--- src/rtl/mem_port_arbiter.sv ---
// Two-port memory arbiter: instruction fetch and data share one memory port.
// Data has priority; fetch is promoted after MAX_CONSEC data grants in a row.
module mem_port_arbiter #(
  parameter int DATA_W     = 32,
  parameter int ADDR_W     = 32,
  parameter int MAX_CONSEC = 4,
  parameter int TIMEOUT    = 64
) (
  input  logic              clock,
  input  logic              reset_n,
  input  logic              if_req,
  input  logic [ADDR_W-1:0] if_addr,
  output logic              if_gnt,
  output logic              if_rvalid,
  output logic [DATA_W-1:0] if_rdata,
  input  logic              d_req,
  input  logic              d_we,
  input  logic [ADDR_W-1:0] d_addr,
  input  logic [DATA_W-1:0] d_wdata,
  output logic              d_gnt,
  output logic              d_rvalid,
  output logic [DATA_W-1:0] d_rdata,
  output logic              mem_req,
  output logic              mem_we,
  output logic [ADDR_W-1:0] mem_addr,
  output logic [DATA_W-1:0] mem_wdata,
  input  logic              mem_ready,
  input  logic [DATA_W-1:0] mem_rdata,
  output logic              err
);

  typedef enum logic [1:0] {IDLE, BUSY_IF, BUSY_D} state_e;

  localparam logic [3:0] STARVE_MAX = 4'(MAX_CONSEC);
  localparam logic [7:0] TMO_LAST   = 8'(TIMEOUT - 1);

  state_e            state_q, state_d;
  logic [3:0]        starve_q, starve_d;
  logic [7:0]        tmo_q, tmo_d;
  logic              if_gnt_q, if_gnt_d;
  logic              if_rvalid_q, if_rvalid_d;
  logic [DATA_W-1:0] if_rdata_q, if_rdata_d;
  logic              d_gnt_q, d_gnt_d;
  logic              d_rvalid_q, d_rvalid_d;
  logic [DATA_W-1:0] d_rdata_q, d_rdata_d;
  logic              mem_req_q, mem_req_d;
  logic              mem_we_q, mem_we_d;
  logic [ADDR_W-1:0] mem_addr_q, mem_addr_d;
  logic [DATA_W-1:0] mem_wdata_q, mem_wdata_d;
  logic              err_q, err_d;
  logic              fetch_wins;

  // Fetch only beats a pending data request once it has been starved long enough.
  assign fetch_wins = if_req && (!d_req || (starve_q == STARVE_MAX));

  always_comb begin
    state_d     = state_q;
    starve_d    = starve_q;
    tmo_d       = tmo_q;
    if_gnt_d    = 1'b0;
    if_rvalid_d = 1'b0;
    if_rdata_d  = if_rdata_q;
    d_gnt_d     = 1'b0;
    d_rvalid_d  = 1'b0;
    d_rdata_d   = d_rdata_q;
    mem_req_d   = mem_req_q;
    mem_we_d    = mem_we_q;
    mem_addr_d  = mem_addr_q;
    mem_wdata_d = mem_wdata_q;
    err_d       = 1'b0;

    case (state_q)
      IDLE: begin
        if (!if_req) begin
          starve_d = '0;
        end
        if (fetch_wins) begin
          state_d     = BUSY_IF;
          starve_d    = '0;
          tmo_d       = '0;
          if_gnt_d    = 1'b1;
          mem_req_d   = 1'b1;
          mem_we_d    = 1'b0;
          mem_addr_d  = if_addr;
          mem_wdata_d = '0;
        end else if (d_req) begin
          state_d     = BUSY_D;
          tmo_d       = '0;
          d_gnt_d     = 1'b1;
          mem_req_d   = 1'b1;
          mem_we_d    = d_we;
          mem_addr_d  = d_addr;
          mem_wdata_d = d_wdata;
          if (if_req && (starve_q != STARVE_MAX)) begin
            starve_d = starve_q + 4'd1;
          end
        end
      end

      BUSY_IF, BUSY_D: begin
        // Requests are ignored here; mem_* stays frozen until the access ends.
        if (mem_ready) begin
          state_d   = IDLE;
          mem_req_d = 1'b0;
          mem_we_d  = 1'b0;
          if (state_q == BUSY_IF) begin
            if_rvalid_d = 1'b1;
            if_rdata_d  = mem_rdata;
          end else begin
            d_rvalid_d = 1'b1;
            if (!mem_we_q) begin
              d_rdata_d = mem_rdata;
            end
          end
        end else if (tmo_q == TMO_LAST) begin
          state_d   = IDLE;
          mem_req_d = 1'b0;
          mem_we_d  = 1'b0;
          err_d     = 1'b1;
        end else begin
          tmo_d = tmo_q + 8'd1;
        end
      end

      default: begin
        state_d   = IDLE;
        mem_req_d = 1'b0;
        mem_we_d  = 1'b0;
      end
    endcase
  end

  always_ff @(posedge clock or negedge reset_n) begin
    if (!reset_n) begin
      state_q     <= IDLE;
      starve_q    <= '0;
      tmo_q       <= '0;
      if_gnt_q    <= 1'b0;
      if_rvalid_q <= 1'b0;
      if_rdata_q  <= '0;
      d_gnt_q     <= 1'b0;
      d_rvalid_q  <= 1'b0;
      d_rdata_q   <= '0;
      mem_req_q   <= 1'b0;
      mem_we_q    <= 1'b0;
      mem_addr_q  <= '0;
      mem_wdata_q <= '0;
      err_q       <= 1'b0;
    end else begin
      state_q     <= state_d;
      starve_q    <= starve_d;
      tmo_q       <= tmo_d;
      if_gnt_q    <= if_gnt_d;
      if_rvalid_q <= if_rvalid_d;
      if_rdata_q  <= if_rdata_d;
      d_gnt_q     <= d_gnt_d;
      d_rvalid_q  <= d_rvalid_d;
      d_rdata_q   <= d_rdata_d;
      mem_req_q   <= mem_req_d;
      mem_we_q    <= mem_we_d;
      mem_addr_q  <= mem_addr_d;
      mem_wdata_q <= mem_wdata_d;
      err_q       <= err_d;
    end
  end

  assign if_gnt    = if_gnt_q;
  assign if_rvalid = if_rvalid_q;
  assign if_rdata  = if_rdata_q;
  assign d_gnt     = d_gnt_q;
  assign d_rvalid  = d_rvalid_q;
  assign d_rdata   = d_rdata_q;
  assign mem_req   = mem_req_q;
  assign mem_we    = mem_we_q;
  assign mem_addr  = mem_addr_q;
  assign mem_wdata = mem_wdata_q;
  assign err       = err_q;

endmodule

--- config.mk ---
export PLATFORM = asap7
export DESIGN_NAME = mem_port_arbiter
export DESIGN_NICKNAME = d
export VERILOG_FILES = /design/src/rtl/mem_port_arbiter.sv
export SDC_FILE = /design/constraint.sdc
export NUM_CORES = 1
export LEC_CHECK = 0
export BUFFER_PORTS_ARGS = -buffer_cell BUFx2_ASAP7_75t_R
export CAP_MARGIN = 40
export CORE_UTILIZATION = 53
export CORNER = BC
export CTS_BUF_LIST = BUFx4_ASAP7_75t_R BUFx8_ASAP7_75t_R BUFx16f_ASAP7_75t_R
export CTS_CLUSTER_DIAMETER = 20
export DETAILED_ROUTE_END_ITERATION = 7
export PLACE_DENSITY = 0.92
export SYNTH_ARGS = -nofsm -noshare
export SYNTH_HDL_FRONTEND = slang
export SYNTH_SLANG_ARGS = --single-unit
--- constraint.sdc ---
# times in ps, capacitances in fF
create_clock -name clock -period 270 [get_ports clock]
set_input_delay 67.5 -clock clock [delete_from_list [all_inputs] [get_ports clock]]
set_output_delay 67.5 -clock clock [all_outputs]
set_load 5 [all_outputs]
* Word-level counts from Yosys, hierarchy flattened
Cells that the tools add are included.
** Word-level totals
- Bits in registers :: 149
- Input port bits :: 134
- Output and inout port bits :: 135
- Logic and storage cells :: 80
** Operators by class
- Add/sub/neg operators :: 2
- Equality and inequality tests :: 9
- Multiplexer cells :: 40
- Bitwise operators :: 2
- Reductions and logical operators :: 13
** Operators with widths (count)
- 32-bit 2-to-1 mux :: 4
- 8-bit 2-to-1 mux :: 4
- 1-bit 2-to-1 mux :: 20
- 4-bit 2-to-1 mux :: 4
- 8-bit case mux with 2 select lines :: 1
- 8-bit by 1-bit adder with 8-bit output (second input constant) :: 1
- 8-bit by 6-bit == test with 1-bit output (second input constant) :: 1
- 2-bit 2-to-1 mux :: 4
- 4-bit AND reduction :: 2
- 3-bit inequality test (second input constant) :: 2
- 4-bit by 1-bit adder with 4-bit output (second input constant) :: 1
- 4-bit by 3-bit == test with 1-bit output (second input constant) :: 1
- 2-bit inequality test (second input constant) :: 2
- 4-bit by 3-bit inequality test with 1-bit output (second input constant) :: 1
- 1-bit case mux with 2 select lines :: 2
- 2-bit case mux with 2 select lines :: 1
- 2-bit AND reduction :: 2
- 2-bit nonzero test :: 2
- 3-bit AND reduction :: 1
- 2-bit by 1-bit == test with 1-bit output (second input constant) :: 1
- 2-bit == test (second input constant) :: 1
- 1-bit logical AND :: 2
- 2-bit zero test :: 1
- 1-bit NOT :: 2
- other kinds (3) :: 3

* Logic depth before layout (Yosys ltp)
Gate-level depths: netlist of run 1.
- Word-level depth :: 5
- Gate-level depth with buffers :: 7
- Depth with buffers taken out :: 4

* Worst setup path after synthesis of run 1
OpenSTA, ideal clock, no wires.
- Kind :: input -> register
- Start :: input port if_req
- End :: register mem_addr_q[22] (netlist: mem_addr[22])
- Library setup time :: 15.5 ps
- Data arrival time :: 190.2 ps
- Data required time :: 254.5 ps
- Path slack :: 64.3 ps
- Stages on the path :: 7
- Buffers on the path :: 4
- Cell sequence :: BUFx3 > INVx1 > AO21x1 > BUFx3 > BUFx3 > BUFx2 > AOI221x1
** On the way
- Longest elaborated chain between the ends :: 3
- Elaborated cells on any way between the ends :: 4
- Classes of those cells :: mux (1); reduce/logical (3)
** Ends and longest elaborated chain
- from (decl) :: RTL line 11 : input logic if_req,
- 1-bit logical AND (*) :: RTL line 54 : assign fetch_wins = if_req && (!d_req || (starve_q == STARVE_MAX));
- 2-bit nonzero test (no source line)
- 2-bit AND reduction (no source line)
- to (signal assigned) :: RTL line 161 : mem_addr_q <= mem_addr_d;
- to (decl) :: RTL line 48 : logic [ADDR_W-1:0] mem_addr_q, mem_addr_d;
Every way passes the cells marked *; elsewhere a longest branch is shown, timed or not.
A chain may end at the register's enable or synchronous reset.

* Worst setup path in the final report of run 1
- Start :: register tmo_q[0]
- End :: register tmo_q[1]
** On the way
- Longest elaborated chain between the ends :: 4
- Elaborated cells on any way between the ends :: 7
- Classes of those cells :: add/sub (1); eq/ne (2); mux (3); reduce/logical (1)
** Ends and longest elaborated chain
- from (decl) :: RTL line 39 : logic [7:0] tmo_q, tmo_d;
- from (signal assigned) :: RTL line 152 : tmo_q <= tmo_d;
- 8-bit by 1-bit adder with 8-bit output :: RTL line 121 : tmo_d = tmo_q + 8'd1;
- 8-bit 2-to-1 mux :: RTL line 115 : end else if (tmo_q == TMO_LAST) begin
- 8-bit 2-to-1 mux :: RTL line 102 : if (mem_ready) begin
- 8-bit case mux with 2 select lines :: RTL line 72 : case (state_q)
Several ways; a longest one is shown, not always the timed one. The select of a mux whose other input is x is not followed.

==> summary.md, run 1 <==
| Metric | Value |
|---|---|
| Final Slew Violations | `0` |
| Post-synthesis adder-cell area fraction | `0` |
| Maximum clock insertion buffer count | `2` |
| Largest family of logic cells by synthesized area | `compound AO/OA/AOI/OAI gates` |
| Total Power Consumption | `4.30 mW` |
| Cell with the largest stage delay on the worst path | `DFFASRHQNx1_ASAP7_75t_R` |
| Register area share after synthesis | `0.530` |
| Predominant post-synthesis flop cell | `DFFASRHQNx1_ASAP7_75t_R` |
| Floorplan Core Area | `199 um^2` |
| Capturing element type of the critical path | `register` |
| Maximum number of pins on one net before global-route repair | `62` |
| Via count | `8072` |
| WL/cell | `1.90 um` |
| Largest fanout on the critical path | `11` |
| Wire length of the first global-routing pass | `3.77 mm` |
| IO Pins | `269` |
| Maximum level of the CTS H-tree | `4` |
| Post_cts resized | `0` |
| Most frequent cells in the layout | `269 x BUFx2_ASAP7_75t_R, 182 x INVx1_ASAP7_75t_R, 149 x DFFASRHQNx1_ASAP7_75t_R, 149 x TIEHIx1_ASAP7_75t_R, 98 x NOR2x1_ASAP7_75t_R` |
| Overall die height | `16.2 um` |
| Vias per cell | `6.39` |
| VDD IR max | `0.00905 V` |
| Largest cells by area after synthesis | `DFFASRHQNx1_ASAP7_75t_R 53%, NOR2x1_ASAP7_75t_R 8.0%, INVx1_ASAP7_75t_R 7.5%` |
| Static power due to leakage | `61.9 nW` |
| Arrival @ worst endpoint | `294 ps` |
| GRT Residual Overflow | `0` |
| Cell family contributing the most delay on the critical path | `simple AND/OR/NAND/NOR gates` |
| Setup crit start kind | `register` |
| Critical path, cell by cell | `OR5x1 -> OR4x1 -> OAI22x1 -> AO221x2` |
| Worst setup slack for register-to-register paths | `42 ps` |
| Tightest Pin Transition | `107 ps` |
| Final Wtd Congestion | `0.576` |
| Critical hold path startpoint | `mem_rdata[6]` |
| Slowest Stage Delay on Critical Path | `59 ps` |
| Layout net count | `1280` |
| Relative max-transition margin | `0.665` |
| Type of the setup path with the least slack | `reg2reg` |
| Complex-gate fraction of the synthesized area | `0.186` |
| CP startpoint | `tmo_q[0]` |
| Worst hold slack after final layout | `1.82 ps` |
| Vias in the first global route | `7555` |
| Post-synthesis cell type with the largest combined area | `DFFASRHQNx1_ASAP7_75t_R` |
| Flip-flop and latch count after synthesis | `149` |
| Initial core utilization | `0.536` |
| All-Layer GR Usage | `0.111` |
| Fraction of synthesized cell area taken by the top area cell type | `0.530` |
| Syn Area/Cell | `0.144 um^2` |
| Netlist area before placement | `107 um^2` |
| Share of the cycle needed by the critical path after routing | `0.846` |
| Dpl cell area | `134 um^2` |
| Number of buffer and inverter instances along the worst setup path | `0` |
| Area fraction in and, or, nand and nor cells after synthesis | `0.169` |
| Finished layout cell area | `141 um^2` |
| Share of flip-flops with an asynchronous set or reset | `1.00` |
| Width of the die | `16.2 um` |
| Total length of routed wires | `2.40 mm` |
| Clock tree from TritonCTS | `done` |
| Gate Count Post-Synth | `740` |
| DIE AREA | `262 um^2` |
| Setup TNS | `0 ps` |
| Critical Path RT | `335 ps` |
| Yosys warns | `1` |
| Ratio of total power to cell area | `30500 nW/um^2` |
| Number of failing setup endpoints in the final timing report | `0` |
| Clock-pin slew on the worst setup and hold paths | `12 ps` |
| Clock root cell | `BUFx4_ASAP7_75t_R` |
| Most common cell after layout, fill and taps aside | `BUFx2_ASAP7_75t_R` |
| Type of the most critical hold path | `in2reg` |
| Antenna diode instance count | `0` |
| Clock latency at the later pin of the worst-skew pair | `78 ps` |
| Core Util, Final | `0.708` |
| Xor-xnor portion of the synthesized cell area | `0.00452` |
| Setup repair after global routing missed its margin | `no` |
| Post-CTS setup buffer count | `0` |
| TritonCTS Buffers | `17` |
| Startpoint of the worst register-to-register path | `tmo_q[0]` |
| Crit path time final | `228 ps` |
| Number of core rows | `52` |
| Number of nets with antenna violations after routing | `0` |
| Layout cell share with drive strength beyond 1 | `0.331` |
| Post-route DRC violation count | `0` |
| Area growth syn-to-layout | `32.1%` |
| Number of max-capacitance violations reported | `0` |
| Distinct cells, synth | `31` |
| Detailed router's first-iteration violation count | `179` |
| Count of TritonRoute iterations in the first routing pass | `4` |
| Final HPWL from detailed placement | `1.83 mm` |
| Number of sinks handled by clock tree synthesis | `149` |
| Setup Skew | `5.54 ps` |
| Outcome | `finished, final reports clean` |
| Final hold viol count | `0` |
| Highest achievable clock rate | `4.38 GHz` |
| Quantity of I/O buffers inserted on ports | `268` |
| Post-cts hold buffer count | `1` |
cells by family (layout without fill, tap and decap cells):
| logic type | Yosys count | after routing |
|---|---|---|
| buffers and inverters | 232 | 503 |
| AND/OR/NAND/NOR | 198 | 198 |
| AO/OA/AOI/OAI | 157 | 157 |
| flip-flops | 149 | 149 |
| XOR/XNOR | 3 | 3 |
| other | 1 | 149 |
final cells by class:
type,count,area (um^2)
clock buffer,20,5.54
clock inverter,12,0.977
fill,929,58.0
inverter,182,7.96
multi-input combinational,358,38.3
sequential,149,56.5
tap,104,3.03
tie,149,6.52
timing repair buffer,289,21.8
state kept, by name, indices dropped and copies added, names as in the netlist:
register / count
if_rdata: 32
d_rdata: 32
d_rvalid: 1
mem_wdata: 32
if_rvalid: 1
if_gnt: 1
starve_q: 4
state_q: 2
mem_we: 1
mem_req: 1
d_gnt: 1
err: 1
tmo_q: 8
mem_addr: 32
synth_stat cells, types with 2 or more instances:
cell type	n
AND3x1_ASAP7_75t_R	7
NAND2x1_ASAP7_75t_R	3
DFFASRHQNx1_ASAP7_75t_R	149
BUFx3_ASAP7_75t_R	6
OA211x2_ASAP7_75t_R	5
OR3x1_ASAP7_75t_R	5
INVx1_ASAP7_75t_R	182
OR4x1_ASAP7_75t_R	3
AO22x1_ASAP7_75t_R	32
BUFx2_ASAP7_75t_R	43
AO21x1_ASAP7_75t_R	69
NOR2x1_ASAP7_75t_R	98
AND2x2_ASAP7_75t_R	42
AND4x1_ASAP7_75t_R	38
OR5x1_ASAP7_75t_R	2
OA21x2_ASAP7_75t_R	4
OAI21x1_ASAP7_75t_R	4
AO32x1_ASAP7_75t_R	3
XNOR2x2_ASAP7_75t_R	2
AOI221x1_ASAP7_75t_R	32
final timing paths:
path                          endpoint  cells past startpoint
hold / removal             if_rdata[6]                      2
setup reg to reg              tmo_q[1]                      4
setup / recovery              tmo_q[1]                      4
hold reg to reg                mem_req                      1
max in group asynchronous  mem_addr[3]                      3
min in group asynchronous  if_rdata[4]                      2
per-layer routing:
metal,vias up,GRT usage,routed length [um],share of wire
M6,0,0,0,0
M2,4239,0.254,805,0.33
M1,3034,-,-,-
M4,131,0.0550,384,0.16
M7,-,0,0,0
M5,0,0.0369,114,0.047
M3,668,0.205,1100,0.46
where the power goes:
part	internal (mW)	switching, mW
clock network	0.628	0.385
logic	0.726	1.10
registers	1.23	0.235
total	2.58	1.72
through the flow:
| stage | instances | setup slack (ps) |
|---|---|---|
| global placement | 1229 | 45.9 |
| global route | 1263 | 38.3 |
| floorplan | 888 | 64.3 |
| detailed placement | 1229 | 45.1 |
| finish | 1263 | 41.6 |
| CTS | 1262 | 44.1 |
(Power assumes the default switching activity.)
==> run 2, diff against run 1 <==
- CORE_UTILIZATION: 53 -> 47
- PLACE_DENSITY: 0.92 -> 0.87
- clock period: 270 -> 202 ps (I/O delays scaled with it)
==> run 2 against run 1 <==
Compared with the run above: the run now ends with negative setup slack unresolved; flip-flop and latch count is the same; sequential power grew 30%; worst hold slack lost 0.45 ps; largest power group unchanged.
==> summary.md, run 2 (same netlist as run 1, synthesis figures left out) <==
| Metric | Value |
|---|---|
| Endpoint of the most critical register-to-register path | `mem_addr[13]` |
| Critical Path RT | `152 ps (-184 ps)` |
| Clock root cell | `BUFx4_ASAP7_75t_R` |
| Initial core utilization | `0.478 (-0.0584)` |
| Vias per cell | `6.41 (+0.29%)` |
| Worst setup slack for register-to-register paths | `6 ps (-35 ps)` |
| Total Power Consumption | `6.75 mW (+57%)` |
| Count of TritonRoute iterations in the first routing pass | `4 (unchanged)` |
| Antenna diode instance count | `0 (unchanged)` |
| GRT Residual Overflow | `0 (unchanged)` |
| Total length of routed wires | `3.13 mm (+30%)` |
| Core Util, Final | `0.744 (+0.0363)` |
| Type of the most critical hold path | `in2reg` |
| Setup Skew | `6.42 ps (+0.887 ps)` |
| Via count | `9890 (+23%)` |
| Detailed router's first-iteration violation count | `264 (+47%)` |
| Vias in the first global route | `9282 (+23%)` |
| Wire length of the first global-routing pass | `4.63 mm (+23%)` |
| Startpoint of the worst register-to-register path | `state_q[0]` |
| TritonCTS Buffers | `17 (unchanged)` |
| Worst hold path cell count | `4 (+2)` |
| Wire length the detailed router placed on M2 | `945 um (+17%)` |
| Number of sinks handled by clock tree synthesis | `149 (unchanged)` |
| WL/cell | `2.03 um (+6.7%)` |
| Largest fanout on the critical path | `2 (-9)` |
| Failing checks | `negative setup slack` |
| IO Pins | `269 (unchanged)` |
| Placed cell count | `1247 (+1.5%)` |
| Quantity of I/O buffers inserted on ports | `268 (unchanged)` |
| Routed M3 length | `1.58 mm (+44%)` |
| Type of the setup path with the least slack | `reg2out` |
| Arrival @ worst endpoint | `155 ps (-138 ps)` |
| All-Layer GR Usage | `0.125 (+0.0143)` |
| Most common cell after layout, fill and taps aside | `BUFx2_ASAP7_75t_R` |
| Capturing element type of the critical path | `output pin` |
| DIE AREA | `291 um^2 (+11%)` |
| Dpl cell area | `135 um^2 (+1.1%)` |
| Fillcell total | `900 (-3.1%)` |
| Crit path time final | `206 ps` |
| Final hold viol count | `0 (unchanged)` |
| Floorplan Core Area | `223 um^2 (+12%)` |
| Maximum level of the CTS H-tree | `4 (unchanged)` |
| Routed length on M4 | `486 um (+27%)` |
| Number of failing setup endpoints in the final timing report | `17 (+17)` |
| VDD IR max | `0.0165 V (+83%)` |
| Area growth syn-to-layout | `55.8%` |
| Setup crit start kind | `register` |
| Width of the die | `17.1 um (+5.4%)` |
| Ratio of total power to cell area | `40700 nW/um^2 (+33%)` |
| Worst hold slack after final layout | `1.37 ps (-0.447 ps)` |
| Layout cell share with drive strength beyond 1 | `0.460 (+0.129)` |
| Final HPWL from detailed placement | `1.86 mm (+1.5%)` |
| Setup repair after global routing missed its margin | `yes` |
| Finished layout cell area | `166 um^2 (+18%)` |
| Outcome | `finished with violations` |
| PnR worst setup slack | `-3.77 ps (-45.3 ps)` |
| Layout net count | `1554 (+21%)` |
| Tightest Pin Transition | `126 ps (+18.7 ps)` |
| Final Wtd Congestion | `0.583 (+1.2%)` |
| Maximum clock insertion buffer count | `2 (unchanged)` |
| Clock latency at the later pin of the worst-skew pair | `79 ps (about the same)` |
| Number of cell instances on the worst register-to-register path | `4 (unchanged)` |
| Clock-pin slew on the worst setup and hold paths | `13 ps (about the same)` |
| Highest achievable clock rate | `4.86 GHz` |
| Final Slew Violations | `0 (unchanged)` |
| Critical hold path startpoint | `d_addr[16]` |
| Final cell count without fillers | `1543 (+22%)` |
| Worst hold path endpoint | `mem_addr[16]` |
| Maximum number of pins on one net before global-route repair | `44 (-29%)` |
| Number of core rows | `55 (+5.8%)` |
| Number of max-capacitance violations reported | `0 (unchanged)` |
| Static power due to leakage | `81.8 nW (+32%)` |
| Share of the cycle needed by the critical path after routing | `1.02` |
| Clock tree from TritonCTS | `done` |
| Number of nets with antenna violations after routing | `0 (unchanged)` |
| Overall die height | `17.1 um (+5.4%)` |
| Relative max-transition margin | `0.607 (-0.0584)` |
| Most frequent cells in the layout | `285 x BUFx2_ASAP7_75t_R, 266 x BUFx3_ASAP7_75t_R, 182 x INVx1_ASAP7_75t_R, 149 x DFFASRHQNx1_ASAP7_75t_R, 149 x TIEHIx1_ASAP7_75t_R` |
| Post-route DRC violation count | `0 (unchanged)` |
[run 2: cell count changes in the layout (fill, tap and decap cells not counted), sizes merged]
| cell | delta |
|---|---|
| INV | -2 |
| BUF | +272 |
| CKINVDC | +4 |
[run 2: final cells by class]
type,count,area (um^2),share of cell area
Tap cell,110,3.21,0.0193
Clock inverter,14,2.25,0.0135
Clock buffer,18,5.41,0.0326
Sequential cell,149,56.5,0.340
Multi-Input combinational cell,358,38.3,0.231
Inverter,182,7.96,0.0480
Timing Repair Buffer,563,45.8,0.276
Tie cell,149,6.52,0.0393
[run 2: power breakdown]
group	internal, mW	switching (mW)
Combinational	1.67	1.76
Sequential	1.64	0.263
Clock	0.846	0.575
[run 2: repair_timing]
item	CTS	global route
endpoints found under the setup margin	100	130
resized for setup	65	65
hold buffers	140	7
endpoints found under the hold margin	162	8
setup buffers	83	34
[run 2: metrics by stage]
step                TNS, ps  worst slack (ps)
global placement          0              11.9
CTS                   -11.3             -3.25
global route           -370             -8.34
detailed placement        0              10.0
finish                -26.4             -3.77
floorplan             -2.57             -2.57
[run 2: how the worst max path moves through the flow]
stage | startpoint | end | slack [ps] | cells after the start
6_report | if_rdata[30] | if_rdata[30] | -4 | 2
5_1_grt | if_rdata[30] | if_rdata[30] | -8 | 2
2_1_floorplan | tmo_q[0] | tmo_q[1] | -3 | 5
3_3_place_gp | tmo_q[4] | tmo_q[2] | 12 | 5
4_1_cts | mem_we | mem_we | -3 | 2
3_5_place_dp | tmo_q[4] | tmo_q[2] | 10 | 5
[run 2: critical path: stages, from the launching register on]
cell	delay, ps
DFFASRHQNx1_ASAP7_75t_R	47
INVx1_ASAP7_75t_R	10
BUFx3_ASAP7_75t_R	17
[run 2: layer usage]
layer  up-vias  part of all wire  global-route usage
M7           -                 0                   0
M2        5248              0.30               0.263
M6           0                 0                   0
M1        3582                 -                   -
M3         921              0.50               0.258
M4         139              0.16              0.0553
M5           0             0.039              0.0372
